### config.mk
export PLATFORM = ihp-sg13g2
export DESIGN_NAME = ultrasonic_scheduler
export DESIGN_NICKNAME = d
export VERILOG_FILES = /design/src/rtl/ultrasonic_scheduler.sv
export SDC_FILE = /design/constraint.sdc
export NUM_CORES = 1
export LEC_CHECK = 0
export BUFFER_PORTS_ARGS = -buffer_cell sg13g2_buf_2
export CAP_MARGIN = 20
export CELL_PAD_IN_SITES_DETAIL_PLACEMENT = 1
export CELL_PAD_IN_SITES_GLOBAL_PLACEMENT = 2
export CORE_ASPECT_RATIO = 0.6
export CORE_UTILIZATION = 40
export CTS_BUF_LIST = sg13g2_buf_4
export CTS_CLUSTER_SIZE = 6
export DETAILED_ROUTE_END_ITERATION = 10
export PLACE_DENSITY = 0.87
export SYNTH_ARGS = -nofsm -noshare
export SYNTH_HDL_FRONTEND = slang
export SYNTH_SLANG_ARGS = --single-unit
### constraint.sdc
create_clock -name Clock -period 1.9 [get_ports Clock]
set_input_delay 0.095 -clock Clock [delete_from_list [all_inputs] [get_ports Clock]]
set_output_delay 0.095 -clock Clock [all_outputs]
set_load 0.05 [all_outputs]
### src/rtl/ultrasonic_scheduler.sv
// ultrasonic_scheduler: round-robin ping scheduler for NCH ultrasonic rangers, one Trig at a time.
// Optional macro ULTRASONIC_ECHO_SYNC_EN adds a 2-flop synchronizer on every Echo bit.
module ultrasonic_scheduler #(
    parameter int NCH       = 4,
    parameter int TTRIG     = 500,
    parameter int TWAIT     = 1000000,
    parameter int TGAP      = 5000000,
    parameter int MAX_COUNT = 100000,
    parameter int CW        = $clog2(NCH)
) (
    input  logic           Clock,
    input  logic           Reset,
    input  logic           Enable,
    input  logic [NCH-1:0] ChMask,
    input  logic [NCH-1:0] Echo,
    output logic [NCH-1:0] Trig,
    output logic           Busy,
    output logic           DistValid,
    output logic [CW-1:0]  DistCh,
    output logic [31:0]    DistData,
    output logic           DistTimeout,
    output logic           DistOverflow
);

    typedef enum logic [1:0] {
        S_GAP  = 2'd0,
        S_TRIG = 2'd1,
        S_WAIT = 2'd2,
        S_MEAS = 2'd3
    } state_t;

    localparam logic [31:0] GAP_LOAD  = 32'(TGAP - 1);
    localparam logic [31:0] TRIG_LOAD = 32'(TTRIG - 1);
    localparam logic [31:0] WAIT_LOAD = 32'(TWAIT - 1);
    localparam logic [31:0] MAX_VAL   = 32'(MAX_COUNT);
    localparam logic [CW-1:0] LAST_CH = CW'(NCH - 1);

    state_t        state, state_nxt;
    logic [31:0]   count, count_nxt;
    logic [CW-1:0] cur, cur_nxt;
    logic [CW-1:0] sel, cand;
    logic          sel_found;
    logic [NCH-1:0] echo_use;
    logic          echo_cur;
    logic          res;
    logic [31:0]   res_data;
    logic          res_to;
    logic          res_ovf;

`ifdef ULTRASONIC_ECHO_SYNC_EN
    logic [NCH-1:0] echo_meta;
    logic [NCH-1:0] echo_sync;

    always_ff @(posedge Clock or posedge Reset) begin
        if (Reset) begin
            echo_meta <= '0;
            echo_sync <= '0;
        end else begin
            echo_meta <= Echo;
            echo_sync <= echo_meta;
        end
    end

    assign echo_use = echo_sync;
`else
    assign echo_use = Echo;
`endif

    assign echo_cur = echo_use[cur];

    // Round-robin search starting just after cur and ending at cur itself.
    always_comb begin
        sel       = cur;
        sel_found = 1'b0;
        cand      = cur;
        for (int i = 0; i < NCH; i++) begin
            cand = (cand == LAST_CH) ? '0 : cand + CW'(1);
            if (!sel_found && ChMask[cand]) begin
                sel       = cand;
                sel_found = 1'b1;
            end
        end
    end

    always_comb begin
        state_nxt = state;
        count_nxt = count;
        cur_nxt   = cur;
        res       = 1'b0;
        res_data  = '0;
        res_to    = 1'b0;
        res_ovf   = 1'b0;
        unique case (state)
            S_GAP: begin
                if (count != '0) begin
                    count_nxt = count - 32'd1;
                end else if (Enable && sel_found) begin
                    cur_nxt   = sel;
                    state_nxt = S_TRIG;
                    count_nxt = TRIG_LOAD;
                end
            end
            S_TRIG: begin
                if (count == '0) begin
                    state_nxt = S_WAIT;
                    count_nxt = WAIT_LOAD;
                end else begin
                    count_nxt = count - 32'd1;
                end
            end
            S_WAIT: begin
                if (echo_cur) begin
                    state_nxt = S_MEAS;
                    count_nxt = 32'd1;
                end else if (count == '0) begin
                    res       = 1'b1;
                    res_to    = 1'b1;
                    state_nxt = S_GAP;
                    count_nxt = GAP_LOAD;
                end else begin
                    count_nxt = count - 32'd1;
                end
            end
            S_MEAS: begin
                if (!echo_cur) begin
                    res       = 1'b1;
                    res_data  = count;
                    state_nxt = S_GAP;
                    count_nxt = GAP_LOAD;
                end else if (count == MAX_VAL) begin
                    res       = 1'b1;
                    res_data  = MAX_VAL;
                    res_ovf   = 1'b1;
                    state_nxt = S_GAP;
                    count_nxt = GAP_LOAD;
                end else begin
                    count_nxt = count + 32'd1;
                end
            end
            default: begin
                state_nxt = S_GAP;
                count_nxt = GAP_LOAD;
            end
        endcase
    end

    always_ff @(posedge Clock or posedge Reset) begin
        if (Reset) begin
            state <= S_GAP;
            count <= GAP_LOAD;
            cur   <= LAST_CH;
        end else begin
            state <= state_nxt;
            count <= count_nxt;
            cur   <= cur_nxt;
        end
    end

    // Result fields hold their value until the next result.
    always_ff @(posedge Clock or posedge Reset) begin
        if (Reset) begin
            DistValid    <= 1'b0;
            DistCh       <= '0;
            DistData     <= '0;
            DistTimeout  <= 1'b0;
            DistOverflow <= 1'b0;
        end else begin
            DistValid <= res;
            if (res) begin
                DistCh       <= cur;
                DistData     <= res_data;
                DistTimeout  <= res_to;
                DistOverflow <= res_ovf;
            end
        end
    end

    // Decoded from state so an asynchronous reset drops Trig immediately.
    always_comb begin
        Trig = '0;
        if (state == S_TRIG) begin
            Trig[cur] = 1'b1;
        end
    end

    assign Busy = (state != S_GAP);

endmodule

==> results of run 1 <==
-- through the flow --
step / std cells / utilization
floorplan: 532 / -
global placement: 604 / 0.4221
detailed placement: 604 / 0.4221
CTS: 628 / 0.4361
global route: 631 / 0.4383
finish: 631 / 0.4383
-- cell usage in the layout (no fill, tap or decap), types with 5 or more instances in the layout --
master | synthesis | layout
nor4_1 | 12 | 11
and2_1 | 11 | 11
o21ai_1 | 57 | 57
a221oi_1 | 9 | 9
buf_2 | 10 | 59
nor3_1 | 21 | 21
inv_1 | 38 | 45
mux4_1 | 6 | 6
a21o_1 | 9 | 9
nand2b_1 | 12 | 12
dfrbpq_1 | 73 | 73
a22oi_1 | 34 | 34
nand4_1 | 8 | 8
nor2_1 | 36 | 35
buf_1 | 19 | 67
a21oi_1 | 35 | 35
mux2_1 | 8 | 8
nand2_1 | 49 | 49
buf_4 | 8 | 19
xnor2_1 | 8 | 8
nor2b_1 | 5 | 5
nand3_1 | 12 | 12
or2_1 | 7 | 7
-- routing by layer --
layer   wire [um]  track usage  vias up
Metal5        100            0        -
Metal4        682     0.001223        7
Metal3      10060       0.1502      102
Metal2       9117       0.1835     2014
Metal1          -            -     2114
-- state kept, by name, indices dropped and copies added (netlist names) --
| register | cells |
|---|---|
| cur | 2 |
| DistOverflow | 1 |
| DistValid | 1 |
| state | 2 |
| DistTimeout | 1 |
| DistCh | 2 |
| count | 32 |
| DistData | 32 |
-- logic make-up after synthesis --
logic type | share of synthesized area
buf+inv | 0.1152
mux | 0.04495
simple gates | 0.2164
compound gates | 0.1759
xor+xnor | 0.01745
flops | 0.4300
-- synthesized netlist by cell type --
cell / n
nand2b_1: 12
nand2_1: 49
o21ai_1: 57
and2_1: 11
a21oi_1: 35
nor2b_1: 5
nand4_1: 8
nor2_2: 1
and4_2: 1
or4_1: 4
nand3_1: 12
or2_1: 7
xnor2_1: 8
nand2_2: 1
dfrbpq_1: 73
inv_2: 1
buf_1: 19
nor4_1: 12
buf_8: 15
mux4_1: 6
nor2_1: 36
xor2_1: 2
and3_1: 2
a221oi_1: 9
and4_1: 2
a22oi_1: 34
a21o_1: 9
inv_1: 38
nor3_2: 2
nor4_2: 2
mux2_1: 8
or3_1: 2
buf_2: 10
a21oi_2: 1
or3_2: 1
nand3b_1: 3
buf_16: 1
nor3_1: 21
or2_2: 4
buf_4: 8
-- worst register-to-register path, stage by stage (launching register included) --
cell	delay, ns
dfrbpq_1	0.25
nor3_1	0.23
and4_2	0.29
and4_1	0.17
buf_1	0.15
a21oi_2	0.16
and2_1	0.12
mux4_1	0.18
nor3_1	0.09
-- worst max path at each step --
stage / startpoint / to / slack (ns)
CTS: count[26]$_DFFE_PP0P_ / DistData[14]$_DFFE_PP0P_ / 0.01
global route: count[26]$_DFFE_PP0P_ / DistData[14]$_DFFE_PP0P_ / 0.002
global placement: count[26]$_DFFE_PP0P_ / count[2]$_DFFE_PP1P_ / 0.15
finish: count[29]$_DFFE_PP0P_ / count[3]$_DFFE_PP1P_ / 0.12
floorplan: count[0]$_DFFE_PP1P_ / count[31]$_DFFE_PP0P_ / 0.29
detailed placement: count[26]$_DFFE_PP0P_ / DistData[18]$_DFFE_PP0P_ / 0.05
-- report_power, final --
| part | internal (W) | switching [W] |
|---|---|---|
| clock network | 0.000337 | 0.000373 |
| logic | 0.000730 | 0.00147 |
| registers | 0.00266 | 0.000243 |
-- layout make-up --
cell class	count	area (um2)	area share
clock buffers	17	246.8	0.02765
clock inverters	7	38.10	0.004269
inverters	39	214.1	0.02399
flip-flops and latches	73	3576	0.4007
multi-input cells	367	3799	0.4257
repair buffers	128	1051	0.1177
-- timing repair --
item,in CTS,in global routing
setup buffers,0,3
endpoints found under the setup margin,0,61
resized for setup,0,3
endpoints found under the hold margin,0,0
==> flow_summary.yaml, run 1 <==
outcome:
  outcome: "complete, but fails checks"
  violations: "fanout limit"
floorplan:
  core_um2: 20360
  ios: 53
  tap_cells: 0
  die_width_um: 221.2
  dieArea_um2: 32440
  initial_core_util: 0.4084
  fp.dieH_um: 146.7
  rows: 29
setup_path:
  slowest_stage: "and4_2"
  start_kind: "register"
  crit_family: "simple AND/OR/NAND/NOR gates"
  rr_endpoint: "count[3]$_DFFE_PP1P_"
  critPathRequiredTime_ns: 2.05
  r2r_setup_slack_ns: 0.12
  endpoint_kind: "register"
  cp_slowest_stage_delay_ns: 0.29
  cp_common_cell: "nor3_1"
  worst_ep_arrival_time_ns: 1.93
  critPathKind: "register to register"
  r2r-start: "count[29]$_DFFE_PP0P_"
  reg2regPathDepth: 8
  cp_max_fo: 8
  timing.critical_path.cells: "nor3_1 > and4_2 > and4_1 > buf_1 > a21oi_2 > and2_1 > mux4_1 > nor3_1"
  crit_cells: 8
  crit_buf_inv: 1
place:
  place_area_um2: 8595
  dp_hpwl_um: 15810
  pre_cts_slack_ns: 0.05257
  gp_congestion: 0.5447
  port_buffers: 52
clock_network:
  cts_root_buffer: "buf_4"
  clk_latency_ns: 0.29
  cts_tree: "built"
  post_cts_hold_buffer_count: 0
  clockBufferDepth: 2
  cts_made_buffers: 17
  cts.clk_slew.worst_paths_ns: 0.05
  clkSinkCount: 73
  htreeDepth: 4
run:
  drv_cap: 0
pwr:
  power_w: 0.005819
  leakage_nw: 690.1
  ir_drop_v: 0.01124
  power.density_nw_per_um2: 652.0
min_path:
  hold_start: "Enable"
  holdCritPathClass: "primary input to register"
  holdPathStages: 5
  hold_end: "count[7]$_DFFE_PP0P_"
detailed_routing:
  routedWlPerCell_um: 31.63
  post-route-drc-count: 0
  dr.pass1.iters: 5
  dr_total_vias: 4237
  via_per_inst: 6.715
  drt-total-wl_um: 19960
  drtAntennaViolNets: 0
  drt_iter0_drc: 257
yosys:
  synth_top_cell_by_area: "dfrbpq_1"
  yosys_warnings: 1
  postSynthAreaPerCell_um2: 15.63
  synth_fp_nets: 543
  yosys_register_bits: 73
  syn_area_um2: 8317
  synthCells: 532
  synth_top_area_frac: 0.4300
  ys_top_cells_by_area: "dfrbpq_1 (43%), o21ai_1 (6.2%), a22oi_1 (4.4%)"
  yosysSeqAreaShare: 0.4300
  ys_types: 40
sta:
  finalMaxSlewViolations: 0
  hold_violations: 0
  tns_ns: 0
  fanout_violations: 1
  setup_viol: 0
  slew_headroom: 0.8589
  fin_hold_ws_ns: 0.1413
  fin_crit_sh: 0.9381
  clock.fmax_mhz: 561.1
  fin_skew_ns: 0.009207
  period_minus_slack_ns: 1.782
  setup_ws_ns: 0.1176
  rsz0062_at_grt: "false"
  worstMarginPinSlew_ns: 0.3539
global_route:
  grt_usage: 0.08308
  grt_pass1_vias: 4584
  grt_pass1_wl_um: 31110
  antenna_found_initial: 0
  grt_overflow: 0
  grt_max_degree: 17
cells_and_area:
  drive_gt1_frac: 0.1506
  nNetsFinal: 637
  final_cell_area_um2: 8925
  diodes: 0
  area_growth_syn_to_layout_pct: 7.308
  fillers: 1480
(Power assumes the default switching activity.)
==> run 2: changes to the inputs <==
Settings changed: CELL_PAD_IN_SITES_DETAIL_PLACEMENT 1 to default, CELL_PAD_IN_SITES_GLOBAL_PLACEMENT 2 to default, CORE_UTILIZATION 40 to 55, PLACE_DENSITY 0.87 to 0.81, TNS_END_PERCENT from default to 10.
==> flow_summary.yaml, run 2 (synthesis gave the netlist of run 1 again) <==
floorplan:
  rows: 24
  tap_cells: 0
  initial_core_util: 0.5788
  core_um2: 14370
  dieArea_um2: 25240
  fp.dieH_um: 130.3
  die_width_um: 193.8
  ios: 53
sta:
  rsz0062_at_grt: "false"
  hold_violations: 0
  finalMaxSlewViolations: 0
  clock.fmax_mhz: 566.1
  fin_skew_ns: 0.005873
  fanout_violations: 1
  worstMarginPinSlew_ns: 0.4205
  period_minus_slack_ns: 1.767
  slew_headroom: 0.8323
  tns_ns: 0
  fin_crit_sh: 0.9297
  setup_viol: 0
detailed_routing:
  via_per_inst: 6.884
  dr.pass1.iters: 5
  dr_total_vias: 4323
  routedWlPerCell_um: 28.20
  drt-total-wl_um: 17710
  drt_iter0_drc: 329
  post-route-drc-count: 0
  drtAntennaViolNets: 0
clock_network:
  clk_latency_ns: 0.30
  cts_root_buffer: "buf_4"
  cts_made_buffers: 17
  htreeDepth: 4
  post_cts_hold_buffer_count: 0
  cts.clk_slew.worst_paths_ns: 0.05
  clockBufferDepth: 2
  cts_tree: "built"
  clkSinkCount: 73
place:
  port_buffers: 52
  dp_hpwl_um: 13870
  gp_congestion: 0.5460
cells_and_area:
  nNetsFinal: 634
  final_core_util: 0.6223
  layout_commonest_cell: "dfrbpq_1"
  mostFrequentLayoutCells: "dfrbpq_1 (73), buf_1 (66), o21ai_1 (57)"
  area_growth_syn_to_layout_pct: 7.526
  drive_gt1_frac: 0.1529
  top_regs: "DistData: 32 flops, count: 32 flops"
  diodes: 0
min_path:
  holdCritPathClass: "primary input to register"
pwr:
  power.density_nw_per_um2: 641.5
  ir_drop_v: 0.006389
  leakage_nw: 380.5
global_route:
  grt_pass1_wl_um: 28160
  grt_max_degree: 17
  grt_usage: 0.09563
  grt_pass1_vias: 4397
  grt_overflow: 0
  antenna_found_initial: 0
setup_path:
  cp_slowest_stage_delay_ns: 0.27
  worst_ep_arrival_time_ns: 1.95
  crit_family: "simple AND/OR/NAND/NOR gates"
  cp_max_fo: 8
  start_kind: "register"
  critPathRequiredTime_ns: 2.08
  critPathKind: "register to register"
  timing.critical_path.cells: "nor3_1 > and4_1 > and4_2 > nand3_1 > and2_1 > buf_4 > buf_1 > a22oi_1 > inv_1"
  slowest_stage: "and4_1"
  crit_buf_inv: 3
  endpoint_kind: "register"
run:
  drv_cap: 0
outcome:
  outcome: "complete, but fails checks"
  violations: "fanout limit"
-- run 2: changes by cell type in the layout (fill, tap and decap cells not counted) --
cell and delta:
buf_2 -3, nor4_1 -2, buf_1 -1, nand2_1 -1, buf_8 +1, nor3_1 -1, nor2_2 -1, nand2_2 +1
nor3_2 +1, nor2_1 +1, nor4_2 +2
-- run 2: cell type report --
| type | count | area (um2) |
|---|---|---|
| Timing Repair Buffer | 125 | 1040 |
| Clock inverter | 7 | 38.10 |
| Fill cell | 774 | 5427 |
| Multi-Input combinational cell | 367 | 3828 |
| Sequential cell | 73 | 3576 |
| Inverter | 39 | 214.1 |
| Clock buffer | 17 | 246.8 |
-- run 2: report_power, final --
group	internal, W	switching (W)
sequential	0.00266	0.000247
clock	0.000336	0.000360
combinational	0.000722	0.00141
-- run 2: final timing paths --
kind / start / end / slack (ns) / cells after the start
worst min-delay path: Enable / count[7]$_DFFE_PP0P_ / 0.13 / 5
worst max register to register: count[23]$_DFFE_PP0P_ / DistData[27]$_DFFE_PP0P_ / 0.13 / 9
worst max-delay path: count[23]$_DFFE_PP0P_ / DistData[27]$_DFFE_PP0P_ / 0.13 / 9
worst min register to register: DistData[8]$_DFFE_PP0P_ / DistData[8]$_DFFE_PP0P_ / 0.29 / 2
max in group asynchronous: Reset / count[15]$_DFFE_PP0P_ / 1.27 / 5
min in group asynchronous: Reset / count[28]$_DFFE_PP0P_ / 0.20 / 3
-- run 2: timing repair --
action | CTS | global route
setup buffers | 0 | 1
gates resized for setup | 0 | 6
endpoints found under the setup margin | 0 | 39
-- run 2: per-stage QoR --
stage	power, W	hold slack (ns)	cell area (um2)	std cells	setup slack (ns)
6_report	0.005737	0.1287	8943	628	0.1335
5_1_grt	0.006024	0.1334	8943	628	0.003846
4_1_cts	0.005701	0.09436	8889	627	0.07112
3_5_place_dp	0.005005	0.2760	8604	603	0.09186
3_3_place_gp	0.004943	0.2742	8604	603	0.1680
2_1_floorplan	0.004595	0.2992	8317	532	0.2869
-- run 2: worst reg2reg max path: stages (launching register included) --
cell and delay, ns:
dfrbpq_1 0.24, nor3_1 0.20, and4_1 0.27, and4_2 0.24
nand3_1 0.14, and2_1 0.13, buf_4 0.12, buf_1 0.16
a22oi_1 0.12, inv_1 0.04
-- run 2: per-layer routing --
metal	wire length, um	track usage
Metal5	91	0
Metal4	661	0
Metal3	9091	0.1811
Metal2	7865	0.2021
==> run 3: changes to the inputs <==
Settings changed: CORE_UTILIZATION 55 to 50, PLACE_DENSITY 0.81 to 0.75.
==> flow_summary.yaml, run 3 (synthesis gave the netlist of run 1 again) <==
clock_network:
  cts.clk_slew.worst_paths_ns: 0.04
  clkSinkCount: 73
  clk_latency_ns: 0.30
  post_cts_hold_buffer_count: 0
  htreeDepth: 4
  cts_tree: "built"
  cts_root_buffer: "buf_4"
  cts_made_buffers: 17
  clockBufferDepth: 2
detailed_routing:
  routedWlPerCell_um: 28.52
  wl_metal4_um: 912
  dr.pass1.iters: 7
  post-route-drc-count: 0
  drt_iter0_drc: 316
  wl_metal3_um: 9039
  drtAntennaViolNets: 0
  wl_metal2_um: 7904
  drt-total-wl_um: 18080
  via_per_inst: 6.762
  dr_total_vias: 4287
pwr:
  ir_drop_v: 0.009663
  power.density_nw_per_um2: 641.9
  power_w: 0.005749
  leakage_nw: 496.1
sta:
  period_minus_slack_ns: 1.840
  setup_viol: 0
  slew_headroom: 0.8356
  fanout_violations: 1
  setup_ws_ns: 0.05958
  fin_skew_ns: 0.007209
  hold_violations: 0
  fin_crit_sh: 0.9686
  worstMarginPinSlew_ns: 0.4122
  clock.fmax_mhz: 543.4
  tns_ns: 0
  finalMaxSlewViolations: 0
outcome:
  outcome: "complete, but fails checks"
  violations: "fanout limit"
place:
  dp_hpwl_um: 14150
  gp_congestion: 0.5363
  pre_cts_slack_ns: 0.08708
  port_buffers: 52
run:
  drv_cap: 0
floorplan:
  dieArea_um2: 27180
  initial_core_util: 0.5096
  die_width_um: 201.5
  fp.dieH_um: 134.9
  core_um2: 16320
  rows: 26
  tap_cells: 0
  ios: 53
setup_path:
  start_kind: "register"
  cp_common_cell: "buf_1"
  cp_slowest_stage_delay_ns: 0.38
  critPathKind: "register to register"
  endpoint_kind: "register"
  worst_ep_arrival_time_ns: 2.01
  critPathRequiredTime_ns: 2.07
  slowest_stage: "nor4_1"
  timing.critical_path.cells: "nand2b_1 > nor4_1 > nand4_1 > buf_1 > nand2_1 > buf_1 > nor2_1 > nor3_1 > a21oi_1"
  crit_buf_inv: 2
  crit_family: "simple AND/OR/NAND/NOR gates"
  cp_max_fo: 8
cells_and_area:
  nNetsFinal: 640
  diodes: 0
  mostFrequentLayoutCells: "buf_1 (74), dfrbpq_1 (73), o21ai_1 (57)"
  layout_commonest_cell: "buf_1"
  top_regs: "DistData: 32 flops, count: 32 flops"
  area_growth_syn_to_layout_pct: 7.679
  fillers: 943
  drive_gt1_frac: 0.1467
min_path:
  holdCritPathClass: "primary input to register"
global_route:
  grt_pass1_vias: 4314
  grt_overflow: 0
  grt_usage: 0.09080
  antenna_found_initial: 0
  grt_pass1_wl_um: 27970
  grt_max_degree: 17
## run 3: repair_timing
item | CTS | global route
resized for setup | 0 | 6
setup endpoints to repair | 0 | 32
setup buffers | 0 | 5
## run 3: layer usage
layer,track usage,vias to the layer above,share of wire
Metal4,0.002011,21,0.050
Metal5,0.002104,-,0.013
Metal3,0.1647,196,0.50
Metal2,0.1969,1946,0.44
Metal1,-,2124,-
## run 3: layout make-up
class                           count  area (um2)  area share
Clock buffer                       17       246.8     0.02755
Multi-Input combinational cell    367        3821      0.4267
Sequential cell                    73        3576      0.3993
Inverter                           39       214.1     0.02391
Timing Repair Buffer              131        1060      0.1183
Clock inverter                      7       38.10    0.004254
## run 3: report_power, final
part / switching, W / total (W) / internal (W)
clock network: 0.000368 / 0.000705 / 0.000336
registers: 0.000228 / 0.00289 / 0.00266
logic: 0.00143 / 0.00215 / 0.000726
## run 3: final timing paths
check                                         from  depth (start not counted)                        to  slack, ns
hold / removal                           ChMask[1]                          4        cur[1]$_DFFE_PP1P_       0.14
setup / recovery             count[17]$_DFFE_PP0P_                          9     count[28]$_DFFE_PP0P_       0.06
setup reg to reg             count[17]$_DFFE_PP0P_                          9     count[28]$_DFFE_PP0P_       0.06
max in group asynchronous                    Reset                          4  DistData[23]$_DFFE_PP0P_       1.19
min in group asynchronous                    Reset                          2     count[25]$_DFFE_PP0P_       0.16
hold reg to reg            DistData[3]$_DFFE_PP0P_                          2   DistData[3]$_DFFE_PP0P_       0.29
## run 3: worst register-to-register path, delay by kind of cell, from the launching register on
kind	cells	stage delay [ns]
buffers and inverters	2	0.36
AO/OA/AOI/OAI	1	0.06
AND/OR/NAND/NOR	6	1.09
flip-flops	1	0.20
## run 3: stage by stage
step / cell area [um2] / hold WS, ns / std cells / util
finish: 8956 / 0.1381 / 634 / 0.5487
global route: 8956 / 0.1365 / 634 / 0.5487
CTS: 8878 / 0.1361 / 629 / 0.5439
detailed placement: 8593 / 0.2756 / 605 / 0.5265
floorplan: 8317 / 0.2992 / 532 / -
global placement: 8593 / 0.2735 / 605 / 0.5265
